<file path="src/rtl/sgmii_rx_aligner.sv">
// SGMII receive comma aligner: hunts for a comma, locks the 10-bit symbol phase,
// runs the sync state machine and hands aligned symbols to the 8b10b decoder.
module sgmii_rx_aligner #(
   parameter logic [9:0]  COMMA_P     = 10'b0011111010,
   parameter logic [9:0]  COMMA_N     = 10'b1100000101,
   parameter logic [9:0]  COMMA_MASK  = 10'b1111111000,
   parameter int unsigned SYNC_COMMAS = 3,
   parameter int unsigned ERR_LIMIT   = 4,
   parameter int unsigned GOOD_WORDS  = 4
) (
   input  logic       ser_sgmii_clk,
   input  logic       reset,
   input  logic       sgmii_rx_p,
   input  logic       sgmii_rx_n,
   output logic [9:0] word_out,
   output logic       word_valid,
   output logic       word_is_comma,
   output logic       sym_err,
   output logic       sync
);

   // state          | meaning
   // LOSS_OF_SYNC   | hunting for a comma at any bit offset, phase free-running
   // COMMA_DETECT   | phase locked, counting aligned commas toward sync
   // SYNC_ACQUIRED  | emitting one word per 10 bits, tracking the error budget
   typedef enum logic [1:0] {
      LOSS_OF_SYNC  = 2'd0,
      COMMA_DETECT  = 2'd1,
      SYNC_ACQUIRED = 2'd2
   } state_t;

   localparam logic [3:0] SYNC_COMMAS_C = 4'(SYNC_COMMAS);
   localparam logic [3:0] ERR_LIMIT_C   = 4'(ERR_LIMIT);
   localparam logic [3:0] GOOD_WORDS_C  = 4'(GOOD_WORDS);

   state_t     state_q, state_d;
   logic [9:0] w_q, w_d;
   logic [3:0] ph_q, ph_d;
   logic [3:0] comma_cnt_q, comma_cnt_d;
   logic [3:0] err_cnt_q, err_cnt_d;
   logic [3:0] good_cnt_q, good_cnt_d;
   logic       word_err_q, word_err_d;
   logic       mis_q, mis_d;
   logic [9:0] word_out_q, word_out_d;
   logic       word_valid_q, word_valid_d;
   logic       word_is_comma_q, word_is_comma_d;
   logic       sym_err_q, sym_err_d;
   logic       sync_q, sync_d;

   logic comma_match;
   logic boundary;
   logic bit_err;
   logic bad_word;
   logic los_hit;
   logic word_clr;

   assign comma_match = ((w_q & COMMA_MASK) == (COMMA_P & COMMA_MASK)) ||
                        ((w_q & COMMA_MASK) == (COMMA_N & COMMA_MASK));
   assign boundary    = (ph_q == 4'd9);
   assign bit_err     = (sgmii_rx_p == sgmii_rx_n);
   assign bad_word    = word_err_q | mis_q;
   assign los_hit     = (state_q == LOSS_OF_SYNC) && comma_match;
   // A comma caught while hunting starts a fresh word exactly like a boundary does.
   assign word_clr    = boundary | los_hit;

   always_ff @(posedge ser_sgmii_clk or negedge reset) begin
      if (!reset) begin
         state_q         <= LOSS_OF_SYNC;
         w_q             <= '0;
         ph_q            <= '0;
         comma_cnt_q     <= '0;
         err_cnt_q       <= '0;
         good_cnt_q      <= '0;
         word_err_q      <= 1'b0;
         mis_q           <= 1'b0;
         word_out_q      <= '0;
         word_valid_q    <= 1'b0;
         word_is_comma_q <= 1'b0;
         sym_err_q       <= 1'b0;
         sync_q          <= 1'b0;
      end else begin
         state_q         <= state_d;
         w_q             <= w_d;
         ph_q            <= ph_d;
         comma_cnt_q     <= comma_cnt_d;
         err_cnt_q       <= err_cnt_d;
         good_cnt_q      <= good_cnt_d;
         word_err_q      <= word_err_d;
         mis_q           <= mis_d;
         word_out_q      <= word_out_d;
         word_valid_q    <= word_valid_d;
         word_is_comma_q <= word_is_comma_d;
         sym_err_q       <= sym_err_d;
         sync_q          <= sync_d;
      end
   end

   always_comb begin
      w_d = {w_q[8:0], sgmii_rx_p};
      if (los_hit || boundary) begin
         ph_d = 4'd0;
      end else begin
         ph_d = ph_q + 4'd1;
      end
      word_err_d = (word_clr ? 1'b0 : word_err_q) | bit_err;
      // Once the phase is owned, a comma anywhere but the boundary spoils the word.
      mis_d = (word_clr ? 1'b0 : mis_q) |
              (comma_match && !boundary && (state_q != LOSS_OF_SYNC));
   end

   always_comb begin
      state_d     = state_q;
      comma_cnt_d = comma_cnt_q;
      err_cnt_d   = err_cnt_q;
      good_cnt_d  = good_cnt_q;
      case (state_q)
         LOSS_OF_SYNC: begin
            if (comma_match) begin
               comma_cnt_d = 4'd1;
               if (SYNC_COMMAS_C == 4'd1) begin
                  state_d    = SYNC_ACQUIRED;
                  err_cnt_d  = '0;
                  good_cnt_d = '0;
               end else begin
                  state_d = COMMA_DETECT;
               end
            end
         end
         COMMA_DETECT: begin
            if (boundary) begin
               if (bad_word) begin
                  state_d     = LOSS_OF_SYNC;
                  comma_cnt_d = '0;
               end else if (comma_match) begin
                  comma_cnt_d = comma_cnt_q + 4'd1;
                  if ((comma_cnt_q + 4'd1) == SYNC_COMMAS_C) begin
                     state_d    = SYNC_ACQUIRED;
                     err_cnt_d  = '0;
                     good_cnt_d = '0;
                  end
               end
            end
         end
         SYNC_ACQUIRED: begin
            if (boundary) begin
               if (bad_word) begin
                  good_cnt_d = '0;
                  err_cnt_d  = err_cnt_q + 4'd1;
                  if ((err_cnt_q + 4'd1) == ERR_LIMIT_C) begin
                     state_d   = LOSS_OF_SYNC;
                     err_cnt_d = '0;
                  end
               end else begin
                  good_cnt_d = good_cnt_q + 4'd1;
                  if ((good_cnt_q + 4'd1) == GOOD_WORDS_C) begin
                     err_cnt_d  = '0;
                     good_cnt_d = '0;
                  end
               end
            end
         end
         default: begin
            state_d = LOSS_OF_SYNC;
         end
      endcase
   end

   // A word is emitted whenever the boundary leaves us in (or brings us into) sync.
   always_comb begin
      word_out_d      = word_out_q;
      word_is_comma_d = word_is_comma_q;
      sym_err_d       = sym_err_q;
      word_valid_d    = 1'b0;
      sync_d          = (state_d == SYNC_ACQUIRED);
      if ((state_d == SYNC_ACQUIRED) && ((state_q != SYNC_ACQUIRED) || boundary)) begin
         word_valid_d    = 1'b1;
         word_out_d      = w_q;
         word_is_comma_d = comma_match;
         sym_err_d       = (state_q == SYNC_ACQUIRED) && bad_word;
      end
   end

   assign word_out      = word_out_q;
   assign word_valid    = word_valid_q;
   assign word_is_comma = word_is_comma_q;
   assign sym_err       = sym_err_q;
   assign sync          = sync_q;

endmodule
</file>
<file path="config.mk">
export PLATFORM = asap7
export DESIGN_NAME = sgmii_rx_aligner
export DESIGN_NICKNAME = d
export VERILOG_FILES = /design/src/rtl/sgmii_rx_aligner.sv
export SDC_FILE = /design/constraint.sdc
export NUM_CORES = 1
export LEC_CHECK = 0
export ABC_CLOCK_PERIOD_IN_PS = 200
export BUFFER_PORTS_ARGS = -buffer_cell BUFx2_ASAP7_75t_R
export CORE_MARGIN = 2
export CORE_UTILIZATION = 35
export CORNER = BC
export DETAILED_ROUTE_END_ITERATION = 8
export GPL_TIMING_DRIVEN = 0
export PLACE_DENSITY = 0.54
export SLEW_MARGIN = 20
export SYNTH_ARGS = -nofsm -noshare
export SYNTH_HDL_FRONTEND = slang
export SYNTH_SLANG_ARGS = --single-unit
export TNS_END_PERCENT = 20
</file>
<file path="constraint.sdc">
# times in ps, capacitances in fF
create_clock -name ser_sgmii_clk -period 200 [get_ports ser_sgmii_clk]
set_input_delay 40 -clock ser_sgmii_clk [delete_from_list [all_inputs] [get_ports ser_sgmii_clk]]
set_output_delay 40 -clock ser_sgmii_clk [all_outputs]
set_load 0.5 [all_outputs]
</file>
==> flow_summary_export.csv <==
group,metric,value,unit
clocking,clk_path_buf_depth,2,
floorplan,core-area,86.3,µm²
route,wl,558,µm
grt,grt_pass1_vias,1916,
layout,multi_input_area,12.7,µm²
place,place.gp.congestion,0.526,
route,drtPass1Iterations,3,
sta,rsz0062_at_grt,"true",
sta,hold_slack,8.93,ps
power,p_switching,0.247,mW
floorplan,die_x,13.5,µm
run,maxCapViolations,0,
route,viasPerCell,5.67,
power,p_per_area,17600,nW/µm²
power,vdd_drop_max,5.80,mV
power,power.share.clock,27.0,%
setup_path,cp_slowest_cell,"DFFASRHQNx1",
yosys,ys_ff_latch,43,
grt,grt_max_degree,44,
place,io_buffers,17,
yosys,yosys_warnings,1,
floorplan,die_h,13.5,µm
floorplan,die_area,181,µm²
clocking,clock_sinks,43,
place,dpl.hpwl,392,µm
place,placed_cell_area,36.4,µm²
sta,tightest_slew,150,ps
clocking,cts_tree,"done",
sta,skew,3.89,ps
grt,grt_pass1_wl,925,µm
clocking,clk-insertion-delay-late,41,ps
power,leakage,20.1,nW
layout,fillerInstances,478,
floorplan,start_util,36.3,%
clocking,cts.htree.levels,2,
layout,final_design_area_no_fill,39.2,µm²
power,internal_power,0.443,mW
sta,drv_slew,0,
place,dp_cells,338,
power,pwr-share-seq,42.2,%
setup_path,critPathArrivalTime,243,ps
sta,period_share,107,%
status,violations,"negative setup slack",
sta,hold_viol_final,0,
floorplan,num_rows,34,
yosys,syn-instance-count,211,
layout,drive_gt1_share,33.2,%
route,wire_per_inst,1.52,µm
setup_path,crit_buf_inv,2,
layout,final_nets,301,
power,p_total,0.690,mW
grt,gr-total-overflow,0,
power,comb_power_share,30.8,%
setup_path,startpoint_type,"flop",
setup_path,cp_cell_sequence,"BUFx3, NAND2x1, OR5x2, AND2x4, OA21x2, BUFx6f, OA21x2, AOI21x1",
grt,grt_use_total,3.91,%
clocking,cts_root_buf,"BUFx2",
worst_hold_path,worstHoldPathType,"input port to flop",
power,swShare,35.9,%
floorplan,io_pins,18,
layout,register_area,16.3,µm²
route,drtIter0Drc,23,
route,antenna_left,0,
layout,area_delta_synth_final,25.1,%
yosys,synth.avg_cell_area,0.149,µm²
setup_path,cpPeakStageDelay,50,ps
setup_path,crit_type,"flop to flop",
route,drc_errors,0,
yosys,yosysUniqueCellTypes,35,
sta,fin_crit,215,ps
setup_path,cp-end-kind,"flop",
clocking,cts_made_buffers,5,
layout,final_cell_mix,"DFFASRHQNx1, TIEHIx1, INVx1",
sta,finalSetupViolations,22,
setup_path,path_common_cell,"OA21x2",
yosys,syn_area,31.3,µm²
layout,final_cells,366,
status,outcome,"finished with violations",
sta,max_freq,4.65,GHz
setup_path,cp_data_required_time,228,ps
sta,tns,-228,ps
clocking,clk_transition_reported_paths,30,ps
layout,antenna_cells,0,
yosys,ys_seq_area_share,52.0,%
setup_path,crit_family,"simple AND/OR/NAND/NOR gates",
sta,worst_slack,-15.0,ps
route,num_vias,2074,
sta,slew_headroom,53.2,%
setup_path,cp_max_fo,5,
-- cell usage after synthesis --
cell type | count | share of area [%]
AND5x1 | 1 | 0.37
AOI21x1 | 15 | 5.6
OA211x2 | 2 | 0.74
OR4x1 | 1 | 0.33
BUFx3 | 1 | 0.28
OR5x1 | 3 | 1.1
NAND2x1 | 12 | 3.3
AND5x2 | 1 | 0.93
AO221x1 | 2 | 0.93
OAI21x1 | 4 | 1.5
INVx2 | 4 | 0.74
AO21x1 | 12 | 3.3
BUFx6f | 3 | 1.4
OAI22x1 | 2 | 0.93
DFFASRHQNx1 | 43 | 52
OR5x2 | 1 | 0.42
OR3x1 | 9 | 2.5
AO32x1 | 1 | 0.37
AND2x4 | 1 | 0.47
BUFx2 | 2 | 0.47
OR3x2 | 1 | 0.33
NAND3x1 | 1 | 0.51
NOR2x2 | 1 | 0.47
AND4x2 | 1 | 0.37
XNOR2x2 | 2 | 1.0
INVx1 | 38 | 5.3
TIEHIx1 | 1 | 0.14
OA21x2 | 16 | 5.2
XOR2x2 | 1 | 0.51
OR2x2 | 2 | 0.56
AND2x2 | 10 | 2.8
AND3x1 | 8 | 2.2
AND4x1 | 2 | 0.65
NOR2x1 | 6 | 1.7
NAND2x2 | 1 | 0.47
-- flip-flops by register name (all words and copies together) (netlist names), 2 cells and up --
name and flops:
w_q 10, word_out 10, comma_cnt_q 4, err_cnt_q 4, good_cnt_q 4, ph_q 4
state_q 2
-- worst register-to-register path, stage delays in order, from the launching register on --
cell and delay [ps]:
DFFASRHQNx1 50, BUFx3 17, NAND2x1 7, OR5x2 40
AND2x4 19, OA21x2 25, BUFx6f 18, OA21x2 18
AOI21x1 9
-- stage by stage --
step / util [%] / setup slack, ps
final: 45.5 / -15.0
after global routing: 45.5 / -21.0
after CTS: 45.1 / -13.8
after detailed placement: 42.2 / -25.1
after global placement: 42.2 / -24.5
after floorplan: - / -11.5
-- cells by family after synthesis --
kind of cell	share of synthesized area [%]
other	0.140
AND/OR/NAND/NOR	19.5
XOR/XNOR	1.53
buffers and inverters	8.19
flip-flops	52.0
AO/OA/AOI/OAI	18.6
-- worst paths after layout --
check / slack (ps) / end / from / cells past startpoint
setup / recovery: -15 / word_out[7] / w_q[5] / 8
hold / removal: 9 / w_q[0] / sgmii_rx_p / 2
setup reg to reg: -15 / word_out[7] / w_q[5] / 8
hold reg to reg: 35 / w_q[1] / w_q[0] / 1
max in group asynchronous: 145 / mis_q / reset / 1
min in group asynchronous: 19 / word_out[4] / reset / 1
-- final cells by class --
class                           instances  share of cell area (%)
Buffer                                  6                    1.71
Clock buffer                            7                    1.71
Clock inverter                          1                   0.223
Inverter                               42                    4.83
Multi-Input combinational cell        119                    32.4
Sequential cell                        43                    41.6
Tap cell                               68                    5.06
Tie cell                               43                    4.80
Timing Repair Buffer                   37                    7.73
-- metal layers --
| layer | up-vias | global-route usage (%) | wire length, µm |
|---|---|---|---|
| M5 | 0 | 1.12 | 15 |
| M1 | 821 | - | - |
| M3 | 53 | 7.38 | 263 |
| M6 | 0 | 0 | 0 |
| M2 | 1187 | 9.16 | 249 |
| M4 | 13 | 1.43 | 30 |
| M7 | - | 0 | 0 |
-- power groups by stage --
| stage | Clock (mW) | Sequential, mW | Combinational, mW |
|---|---|---|---|
| CTS | 0.191 | 0.292 | 0.214 |
| floorplan | 0 | 0.294 | 0.178 |
| global placement | 0 | 0.298 | 0.198 |
| detailed placement | 0 | 0.298 | 0.199 |
| finish | 0.186 | 0.291 | 0.213 |
| global route | 0.199 | 0.294 | 0.224 |
-- repair_timing --
item	CTS	global route
hold endpoints to repair	1	0
pin swaps	8	4
endpoints found under the setup margin	26	25
setup buffers	15	3
cloned	1	0
hold buffers	1	0
gates resized for setup	8	1
Power figures use the tool's default switching activity.
